[src/rtl/half_adder_pkg.sv]
// Shared definitions for the half_adder lane vector.
// Default parameter values and the per-lane result record.
package half_adder_pkg;

    localparam int unsigned DEF_WIDTH = 1;
    localparam int unsigned DEF_CNT_W = 16;

    // Result of one half-adder lane.
    typedef struct packed {
        logic sum;
        logic carry;
    } lane_res_t;

endpackage : half_adder_pkg

[src/rtl/half_adder_cell.sv]
// Single-bit combinational half adder: sum = a ^ b, carry = a & b.
module half_adder_cell
    import half_adder_pkg::*;
(
    input  logic      a_i,
    input  logic      b_i,
    output lane_res_t res_o
);

    // Pure lane function; an X on either input stays confined to this lane.
    always_comb begin
        res_o.sum   = a_i ^ b_i;
        res_o.carry = a_i & b_i;
    end

endmodule : half_adder_cell

[src/rtl/half_adder.sv]
// WIDTH independent half-adder lanes with a combinational result, a
// valid-qualified registered copy and an optional saturating carry-event
// counter. Define HALF_ADDER_CNT_EN to build the counter; otherwise
// carry_cnt is tied to zero. The port list is the same in both builds.
module half_adder
    import half_adder_pkg::*;
#(
    parameter int unsigned WIDTH = DEF_WIDTH,
    parameter int unsigned CNT_W = DEF_CNT_W
) (
    input  logic             clk,
    input  logic             rst,
    input  logic [WIDTH-1:0] a,
    input  logic [WIDTH-1:0] b,
    input  logic             in_valid,
    output logic [WIDTH-1:0] sum,
    output logic [WIDTH-1:0] carry,
    output logic [WIDTH-1:0] sum_q,
    output logic [WIDTH-1:0] carry_q,
    output logic             out_valid,
    output logic [CNT_W-1:0] carry_cnt
);

    lane_res_t lane_res [WIDTH];

    for (genvar i = 0; i < WIDTH; i++) begin : g_lane
        half_adder_cell u_cell (
            .a_i   (a[i]),
            .b_i   (b[i]),
            .res_o (lane_res[i])
        );
        assign sum[i]   = lane_res[i].sum;
        assign carry[i] = lane_res[i].carry;
    end

    logic [WIDTH-1:0] sum_r_q, sum_r_d;
    logic [WIDTH-1:0] carry_r_q, carry_r_d;
    logic             valid_q, valid_d;

    // Capture the lane results on valid input, otherwise hold; valid is a one-cycle pulse.
    always_comb begin
        sum_r_d   = sum_r_q;
        carry_r_d = carry_r_q;
        valid_d   = 1'b0;
        if (in_valid) begin
            sum_r_d   = sum;
            carry_r_d = carry;
            valid_d   = 1'b1;
        end
    end

    // Output register and valid flop; reset wins over in_valid.
    always_ff @(posedge clk) begin
        if (rst) begin
            sum_r_q   <= '0;
            carry_r_q <= '0;
            valid_q   <= 1'b0;
        end else begin
            sum_r_q   <= sum_r_d;
            carry_r_q <= carry_r_d;
            valid_q   <= valid_d;
        end
    end

    assign sum_q     = sum_r_q;
    assign carry_q   = carry_r_q;
    assign out_valid = valid_q;

`ifdef HALF_ADDER_CNT_EN
    logic [CNT_W-1:0] cnt_q, cnt_d;

    // Count valid cycles in which any lane carries; stop at all-ones instead of wrapping.
    always_comb begin
        cnt_d = cnt_q;
        if (in_valid && (|carry) && (cnt_q != '1)) begin
            cnt_d = cnt_q + 1'b1;
        end
    end

    // Counter register, cleared only by reset.
    always_ff @(posedge clk) begin
        if (rst) begin
            cnt_q <= '0;
        end else begin
            cnt_q <= cnt_d;
        end
    end

    assign carry_cnt = cnt_q;
`else
    assign carry_cnt = '0;
`endif

endmodule : half_adder

[config.mk]
export PLATFORM = ihp-sg13g2
export DESIGN_NAME = half_adder
export DESIGN_NICKNAME = d
export VERILOG_FILES = /design/src/rtl/half_adder_pkg.sv /design/src/rtl/half_adder_cell.sv /design/src/rtl/half_adder.sv
export SDC_FILE = /design/constraint.sdc
export NUM_CORES = 1
export LEC_CHECK = 0
export ABC_AREA = 1
export ABC_CLOCK_PERIOD_IN_PS = 800
export BUFFER_PORTS_ARGS = -buffer_cell sg13g2_buf_2
export CELL_PAD_IN_SITES_DETAIL_PLACEMENT = 1
export CELL_PAD_IN_SITES_GLOBAL_PLACEMENT = 1
export CORE_AREA = 20 20 83 86
export CTS_CLUSTER_DIAMETER = 150
export CTS_CLUSTER_SIZE = 6
export DETAILED_ROUTE_END_ITERATION = 8
export DIE_AREA = 0 0 103 106
export PLACE_DENSITY_LB_ADDON = 0.1
export SLEW_MARGIN = 30
export SYNTH_ARGS = -nofsm -noshare
export SYNTH_HDL_FRONTEND = slang
export SYNTH_SLANG_ARGS = --single-unit
[constraint.sdc]
create_clock -name clk -period 0.8 [get_ports clk]
set_input_delay 0.24 -clock clk [delete_from_list [all_inputs] [get_ports clk]]
set_output_delay 0.24 -clock clk [all_outputs]
set_load 0.1 [all_outputs]
==> results of run 1 <==
-- routing by layer --
metal | GRT usage | up-vias | wire (microns)
Metal5 | 0 | - | 0
Metal2 | 0.03448 | 63 | 608
Metal4 | 0 | 0 | 10
Metal3 | 0.02666 | 2 | 506
Metal1 | - | 97 | -
-- layout by cell type (no fill, tap or decap) --
| cell | count |
|---|---|
| o21ai_1 | 2 |
| a21oi_1 | 1 |
| buf_2 | 6 |
| inv_1 | 2 |
| a21oi_2 | 1 |
| nand2_1 | 1 |
| buf_1 | 5 |
| xnor2_1 | 1 |
| buf_16 | 4 |
| tielo | 16 |
| inv_2 | 2 |
| buf_4 | 2 |
| nor2b_1 | 1 |
| dfrbpq_1 | 3 |
| tiehi | 3 |
-- flip-flops by register name, summed over array words and instances, names as in the netlist --
register	cells
carry_q	1
out_valid	1
sum_q	1
-- kinds of logic (layout without fill, tap and decap cells) --
group	after synthesis	in the layout	share of synthesized area
buffers and inverters	19	21	0.3668
AO/OA/AOI/OAI	4	4	0.1005
flip-flops	3	3	0.4070
other	2	19	0.04020
AND/OR/NAND/NOR	2	2	0.04523
XOR/XNOR	1	1	0.04020
-- worst max-delay path: stages --
cell and delay, ps:
buf_16 60, xnor2_1 100, inv_2 70, buf_16 90
-- per-stage QoR --
step | util | worst slack (ps) | area (sq um)
2_1_floorplan | - | 36.81 | 488.1
3_3_place_gp | 0.1433 | -35.83 | 540.7
3_5_place_dp | 0.1433 | -25.18 | 540.7
4_1_cts | 0.1731 | -13.95 | 653.2
5_1_grt | 0.1813 | -31.09 | 684.0
6_report | 0.1813 | -0.5830 | 684.0
-- how the worst min path moves through the flow --
stage	from	end	slack [ps]	cells past startpoint
floorplan	rst	out_valid	290	1
global placement	carry_q	carry_q	320	2
detailed placement	carry_q	carry_q	310	2
CTS	rst	out_valid	220	2
global route	rst	out_valid	220	2
finish	rst	out_valid	220	2
-- where the power goes --
part | switching [mW] | internal (mW)
combinational | 0.231 | 0.0688
clock | 0.0488 | 0.0768
sequential | 0.00259 | 0.213
-- timing repair --
action | 4_1_cts | 5_1_grt
pin swaps | 1 | 1
hold buffers | 0 | 0
resized for setup | 3 | 4
setup buffers | 4 | 0
setup endpoints to repair | 1 | 4
-- area by class of cell --
type | instances | area share
sequential | 3 | 0.2149
timing repair buffer | 14 | 0.4005
tie | 19 | 0.2016
clock buffer | 3 | 0.03979
clock inverter | 1 | 0.007958
multi-input combinational | 7 | 0.1061
inverter | 3 | 0.02918
==> flow_summary_export.csv, run 1 <==
group,metric,value,unit
outcome,status,"finished with violations",
outcome,failed_checks,"negative setup slack",
timing,rsz0062_at_grt,"yes",
setup_path,timing.rr.end,"sum_q",
timing,setup-tns-final,-0.5830,ps
yosys,syn-cell-area,361.1,sq um
route,drt_pass1_iterations,2,
global_routing,overflow,0,
finish,diodes,0,
route,drt_iter0_markers,14,
clocking,htree_num_levels,1,
finish,syn2layout_area_growth,89.45,%
floorplan,start_util,0.09567,
place,dpl.cell_count,43,
yosys,synthFlopType,"dfrbpq_1",
yosys,avgSynthCellArea,11.65,sq um
power,p_per_area,937.5,nW/um^2
job,drv_cap,0,
floorplan,fp.dieH,106,microns
route,ant_nets,0,
setup_path,reg2reg_slack,340,ps
finish,fin_cells,50,
timing,drv_fanout,0,
clocking,cts_root_buf,"buf_2",
yosys,synth_cell_types,10,
clocking,cts.sinks,3,
yosys,ys_ff_latch,3,
global_routing,grt_max_degree,6,
global_routing,antenna_found_initial,0,
clocking,clk_latency,140,ps
timing,fin_ws,-0.5830,ps
setup_path,end_kind,"output pin",
timing,post-route-period-util,1.001,
yosys,syn_inst,31,
setup_path,critPathArrivalTime,560,ps
route,vias_per_cell,3.240,
finish,fill_cells,299,
power,p_total,0.6413,mW
setup_path,path_class,"in -> out",
yosys,yosys-top-cells-count,"16 x buf_1, 3 x dfrbpq_1, 3 x inv_1, 2 x a21oi_1, 2 x o21ai_1",
finish,regArea,147.0,sq um
setup_path,crit_path_start_kind,"input pin",
clocking,cts.clk_slew.worst_paths,30,ps
floorplan,nWellTaps,0,
route,dr_total_vias,162,
timing,final_hold_viol_count,0,
place,gp_congestion,0.4830,
floorplan,die_area,10920,sq um
clocking,numCtsBuffers,3,
floorplan,io_pins,26,
setup_path,ff2ff_path_depth,2,
setup_path,critPathRequiredTime,560,ps
timing,max_freq,1249,MHz
yosys,synth_area_leaders,"dfrbpq_1 41%, buf_1 32%, a21oi_1 5.0%",
global_routing,grt_pass1_wl,1490,microns
clocking,cts_tree,"done",
global_routing,grt_usage,0.01503,
finish,drive_gt1_frac,0.3000,
setup_path,cp_max_fo,2,
finish,multi_input_area,72.58,sq um
floorplan,die_w,103,microns
power,power.leakage,192.8,nW
timing,finalClockSkew,0,ps
power,peakVddDrop,0.001650,V
setup_path,r2r-start,"sum_q",
yosys,synth_warnings,1,
timing,whs,224.7,ps
floorplan,core-area,3774,sq um
yosys,synth_top_area_share,0.4070,
timing,drv_slew,0,
yosys,seq_area_frac_synth,0.4070,
timing,slew_headroom,0.9142,
route,post_drt_wl_per_cell,22.52,microns
yosys,yosys.area.top_type,"dfrbpq_1",
timing,worst_slew_pin_slew,215.1,ps
setup_path,critPathCapture,"sum",
place,hpwl,943.5,microns
clocking,cts.path.max_buffers,2,
timing,finalSetupViolCount,1,
route,routed_wl,1126,microns
min_path,hold_class,"in -> reg",
place,port_buffers,9,
global_routing,grt_pass1_vias,180,
setup_path,critPathLaunch,"a",
yosys,yosysMostFrequentCell,"buf_1",
finish,fin_nets,56,
route,route.detailed.drc,0,
floorplan,fp-row-count,16,
timing,fin_crit,800.6,ps
No activity file was read; power rests on OpenSTA's default activity.
==> run 2, diff against run 1 <==
==> constraint.sdc (replaced) <==
create_clock -name clk -period 0.8 [get_ports clk]
set_input_delay 0.08 -clock clk [delete_from_list [all_inputs] [get_ports clk]]
set_output_delay 0.08 -clock clk [all_outputs]
set_load 0.1 [all_outputs]
==> run 2 against run 1 <==
Net effect:
- the run now ends clean
- clock power barely moved
- register-to-register slack improved by 20 ps
- maximum frequency increased by 30%
- first-iteration DRC count is 79% lower
==> flow_summary_export.csv, run 2 (synthesis gave the netlist of run 1 again) <==
group,metric,value,unit
setup_path,path_cells,"buf_2",
power,internal-power,0.3091,mW
setup_path,path_delay_family,"buffers and inverters",
clocking,cts_tree,"done",
clocking,htree_num_levels,1,
setup_path,path_buf_inv,1,
setup_path,path_class,"reg -> out",
place,port_buffers,9,
clocking,numCtsBuffers,3,
setup_path,end_kind,"output pin",
route,drt_iter0_markers,3,
finish,fin_nets,51,
setup_path,critPathArrivalTime,540,ps
setup_path,reg2reg_slack,360,ps
power,p_per_area,1200,nW/um^2
job,drv_cap,0,
timing,finalSetupViolCount,0,
clocking,cts.sinks,3,
clocking,cts.path.max_buffers,2,
timing,slew_headroom,0.9133,
global_routing,grt_pass1_vias,185,
power,p_total,0.5791,mW
floorplan,core-area,3774,sq um
clocking,cts_root_buf,"buf_2",
finish,diodes,0,
clocking,post-cts-setup-buffers,0,
timing,whs,68.06,ps
finish,layout_commonest_cell,"tielo",
power,combPwrFrac,0.415,
floorplan,nWellTaps,0,
timing,setup-tns-final,0,ps
outcome,status,"completed",
route,routed-wl-metal4,0,microns
min_path,hold_class,"in -> reg",
route,routed_wl,1034,microns
clocking,cts_resized,0,
floorplan,fp.dieH,106,microns
setup_path,crit_path_start_kind,"register",
timing,max_freq,1622,MHz
timing,final_hold_viol_count,0,
timing,finalClockSkew,0,ps
power,power.leakage,200.2,nW
timing,post-route-period-util,0.7708,
timing,worst_slew_pin_slew,217.4,ps
route,dr_total_vias,137,
setup_path,cp_max_fo,2,
floorplan,start_util,0.09567,
setup_path,critPathRequiredTime,720,ps
clocking,clk_latency,130,ps
finish,drive_gt1_frac,0.2667,
floorplan,die_w,103,microns
power,switching_share,0.4660,
timing,drv_slew,0,
global_routing,grt_pass1_wl,1468,microns
global_routing,antenna_found_initial,0,
finish,final_cell_mix,"16 x tielo, 12 x buf_2, 4 x inv_1",
setup_path,slowest_delay,220,ps
floorplan,fp-row-count,16,
power,p_sw,0.2698,mW
setup_path,cp_slowest_cell,"buf_2",
route,post_drt_wl_per_cell,22.98,microns
route,drt_pass1_iterations,2,
place,gp_congestion,0.4925,
global_routing,grt_max_degree,6,
clocking,cts.clk_slew.worst_paths,30,ps
floorplan,io_pins,26,
timing,rsz0062_at_grt,"no",
power,peakVddDrop,0.001755,V
place,hpwl,913.8,microns
route,wl_metal3,473,microns
finish,syn2layout_area_growth,33.67,%
floorplan,die_area,10920,sq um
global_routing,grt_usage,0.01532,
global_routing,overflow,0,
timing,drv_fanout,0,
timing,fin_crit,616.7,ps
power,seq_power_share,0.372,
clocking,hold_buffers,0,
route,metal2Wirelength,560,microns
route,ant_nets,0,
route,route.detailed.drc,0,
route,vias_per_cell,3.044,
power,clockPowerShare,0.213,
-- run 2: cell count changes in the layout (fill, tap and decap cells not counted) --
cell	previous run	this run
a21oi_1	1	2
buf_2	6	12
a21oi_2	1	0
inv_1	2	4
buf_4	2	0
buf_1	5	0
buf_16	4	0
inv_2	2	0
-- run 2: path summary, 6_finish.rpt --
check / start / to / cells after the start
setup / recovery: carry_q / carry_q / 1
hold / removal: rst / out_valid / 2
setup reg to reg: sum_q / sum_q / 2
hold reg to reg: sum_q / sum_q / 2
-- run 2: per-stage QoR --
| stage | setup WS, ps | cells | area (sq um) | util |
|---|---|---|---|---|
| after floorplan | 37.56 | 48 | 484.4 | - |
| after global placement | 222.1 | 41 | 450.0 | 0.1192 |
| after detailed placement | 215.2 | 41 | 450.0 | 0.1192 |
| after CTS | 166.5 | 45 | 482.6 | 0.1279 |
| after global routing | 140.7 | 45 | 482.6 | 0.1279 |
| final | 183.4 | 45 | 482.6 | 0.1279 |
-- run 2: cell type report --
type,instances,area [sq um]
Fill cell,311,3291
Timing Repair Buffer,9,81.65
Clock buffer,3,27.22
Sequential cell,3,147.0
Clock inverter,1,5.443
Inverter,3,16.33
Multi-Input combinational cell,7,67.13
Tie cell,19,137.9
-- run 2: per-layer routing --
| metal | global-route usage | share of wire | up-vias |
|---|---|---|---|
| Metal5 | 0 | 0 | - |
| Metal4 | 0 | 0 | 0 |
| Metal3 | 0.02699 | 0.46 | 0 |
| Metal2 | 0.03540 | 0.54 | 48 |
| Metal1 | - | - | 89 |
-- run 2: power by group through the flow --
| stage | logic [mW] | clock network (mW) | registers, mW |
|---|---|---|---|
| 2_1_floorplan | 0.197 | 0 | 0.249 |
| 3_3_place_gp | 0.239 | 0 | 0.218 |
| 3_5_place_dp | 0.238 | 0 | 0.217 |
| 4_1_cts | 0.239 | 0.129 | 0.216 |
| 5_1_grt | 0.250 | 0.143 | 0.216 |
| 6_report | 0.240 | 0.123 | 0.216 |
==> run 3, diff against run 2 <==
--- a/config.mk
+++ b/config.mk
@@ -5,7 +5,7 @@
 export SDC_FILE = /design/constraint.sdc
 export NUM_CORES = 1
 export LEC_CHECK = 0
-export ABC_AREA = 1
+export ABC_AREA = 0
 export ABC_CLOCK_PERIOD_IN_PS = 800
 export BUFFER_PORTS_ARGS = -buffer_cell sg13g2_buf_2
 export CELL_PAD_IN_SITES_DETAIL_PLACEMENT = 1
==> run 3 against run 2 <==
Net effect:
- clock power hardly changed
- critical path depth stayed put
- die area unchanged
- register-to-register slack lost 60 ps
- routed wire length up 2.5%
- synthesized cell count is 3.2% lower
- core utilization about the same
==> flow_summary_export.csv, run 3 <==
group,metric,value,unit
timing,fin_ws,189.9,ps
clocking,cts.sinks,3,
finish,final_cell_mix,"16 x tielo, 12 x buf_2, 3 x nor2b_1, 3 x tiehi",
setup_path,end_kind,"output pin",
global_routing,grt_usage,0.01503,
power,switching_share,0.4576,
power,power.leakage,199.0,nW
yosys,synth_xor_area_frac,0.04020,
yosys,synth_comb_area_leader,"buffers and inverters",
setup_path,cp_max_fo,2,
route,metal2Wirelength,758,microns
clocking,cts_resized,0,
floorplan,fp-row-count,16,
clocking,htree_num_levels,1,
global_routing,grt_pass1_vias,150,
finish,final_area,484.4,sq um
route,routed-wl-metal4,0,microns
route,routed_wl,1060,microns
yosys,yosys.area.top_type,"dfrbpq_1",
setup_path,slowest_delay,220,ps
route,wl_metal3,302,microns
yosys,syn-cell-area,361.1,sq um
floorplan,die_w,103,microns
clocking,cts.path.max_buffers,2,
yosys,avgSynthCellArea,12.04,sq um
clocking,cts_tree,"done",
route,route.detailed.drc,0,
floorplan,start_util,0.09567,
yosys,yosysMostFrequentCell,"buf_1",
global_routing,overflow,0,
setup_path,critPathRequiredTime,720,ps
outcome,status,"completed",
timing,setup-tns-final,0,ps
power,p_sw,0.2608,mW
timing,drv_slew,0,
yosys,synth_cell_types,9,
yosys,synth_warnings,1,
timing,finalClockSkew,0,ps
timing,drv_fanout,0,
floorplan,core-area,3774,sq um
place,gp_congestion,0.4878,
timing,worst_slew_pin_slew,218.0,ps
setup_path,path_buf_inv,1,
route,post_drt_wl_per_cell,24.09,microns
timing,post-route-period-util,0.7627,
place,dp_slack,212.3,ps
yosys,yosys-top-cells-count,"16 x buf_1, 3 x dfrbpq_1, 3 x nor2b_1, 2 x a21oi_1, 2 x nor2_1",
power,clockPowerShare,0.213,
finish,fin_nets,50,
timing,final_hold_viol_count,0,
yosys,synth_compound_area_frac,0.05025,
setup_path,cp_slowest_cell,"buf_2",
min_path,hold_class,"in -> reg",
timing,whs,79.52,ps
route,vias_per_cell,3.000,
route,drt_pass1_iterations,2,
finish,diodes,0,
timing,fin_crit,610.1,ps
yosys,synth_top_area_share,0.4070,
clocking,post-cts-setup-buffers,0,
yosys,synth_area_leaders,"dfrbpq_1 41%, buf_1 32%, nor2b_1 7.5%",
yosys,synthMuxAreaShare,0,
yosys,seq_area_frac_synth,0.4070,
finish,syn2layout_area_growth,34.17,%
yosys,syn_inst,30,
floorplan,fp.dieH,106,microns
route,drt_iter0_markers,6,
power,peakVddDrop,0.002141,V
timing,finalSetupViolCount,0,
yosys,ys_ff_latch,3,
setup_path,path_class,"reg -> out",
place,dpl-instance-area,451.8,sq um
floorplan,io_pins,26,
job,drv_cap,0,
floorplan,die_area,10920,sq um
setup_path,critPathArrivalTime,530,ps
clocking,cts_root_buf,"buf_2",
finish,drive_gt1_frac,0.2955,
route,ant_nets,0,
yosys,synthFlopType,"dfrbpq_1",
finish,layout_commonest_cell,"tielo",
floorplan,nWellTaps,0,
yosys,synth_simple_gate_area_frac,0.1407,
setup_path,path_cells,"buf_2",
finish,fin_util,0.1284,
power,combPwrFrac,0.412,
clocking,cts.clk_slew.worst_paths,30,ps
setup_path,crit_path_start_kind,"register",
clocking,hold_buffers,0,
place,hpwl,971.6,microns
finish,fin_cells,44,
clocking,clk_latency,130,ps
power,p_total,0.5700,mW
global_routing,grt_max_degree,6,
route,dr_total_vias,132,
place,port_buffers,9,
power,seq_power_share,0.376,
clocking,numCtsBuffers,3,
timing,max_freq,1639,MHz
finish,fill_cells,317,
timing,slew_headroom,0.9131,
global_routing,antenna_found_initial,0,
global_routing,grt_pass1_wl,1375,microns
power,p_per_area,1177,nW/um^2
timing,rsz0062_at_grt,"no",
power,internal-power,0.3090,mW
setup_path,path_delay_family,"buffers and inverters",
place,dpl.cell_count,40,
run 3: cell types whose count changed after synthesis:
| cell | delta |
|---|---|
| and2_1 | +1 |
| nor2_1 | +2 |
| xor2_1 | +1 |
| o21ai_1 | -2 |
| nor2b_1 | +2 |
| xnor2_1 | -1 |
| nand2_1 | -1 |
| inv_1 | -3 |
run 3: kinds of logic (layout without fill, tap and decap cells):
logic type | after synthesis | in the layout
AO/OA/AOI/OAI | 2 | 2
other | 2 | 19
XOR/XNOR | 1 | 1
AND/OR/NAND/NOR | 6 | 6
buffers and inverters | 16 | 13
flip-flops | 3 | 3
run 3: layer usage:
layer,GRT usage,part of all wire,vias to the layer above
Metal3,0.01382,0.28,0
Metal2,0.05241,0.72,47
Metal1,-,-,85
Metal5,0,0,-
Metal4,0,0,0
run 3: layout make-up:
cell class | count | area (sq um) | area share
clock buffer | 3 | 27.22 | 0.05618
multi-input combinational | 9 | 83.46 | 0.1723
clock inverter | 1 | 5.443 | 0.01124
timing repair buffer | 9 | 81.65 | 0.1685
sequential | 3 | 148.8 | 0.3071
tie | 19 | 137.9 | 0.2846
run 3: power groups by stage:
stage / clock [mW] / sequential, mW / combinational [mW]
finish: 0.121 / 0.214 / 0.235
floorplan: 0 / 0.242 / 0.197
detailed placement: 0 / 0.216 / 0.232
global placement: 0 / 0.216 / 0.232
global route: 0.137 / 0.214 / 0.243
CTS: 0.125 / 0.214 / 0.232
run 3: worst paths after layout:
check	start	slack, ps	cells after the start	to
max	sum_q	190	1	sum_q
min	rst	80	2	sum_q
max reg2reg	sum_q	300	3	sum_q
min reg2reg	sum_q	350	3	sum_q
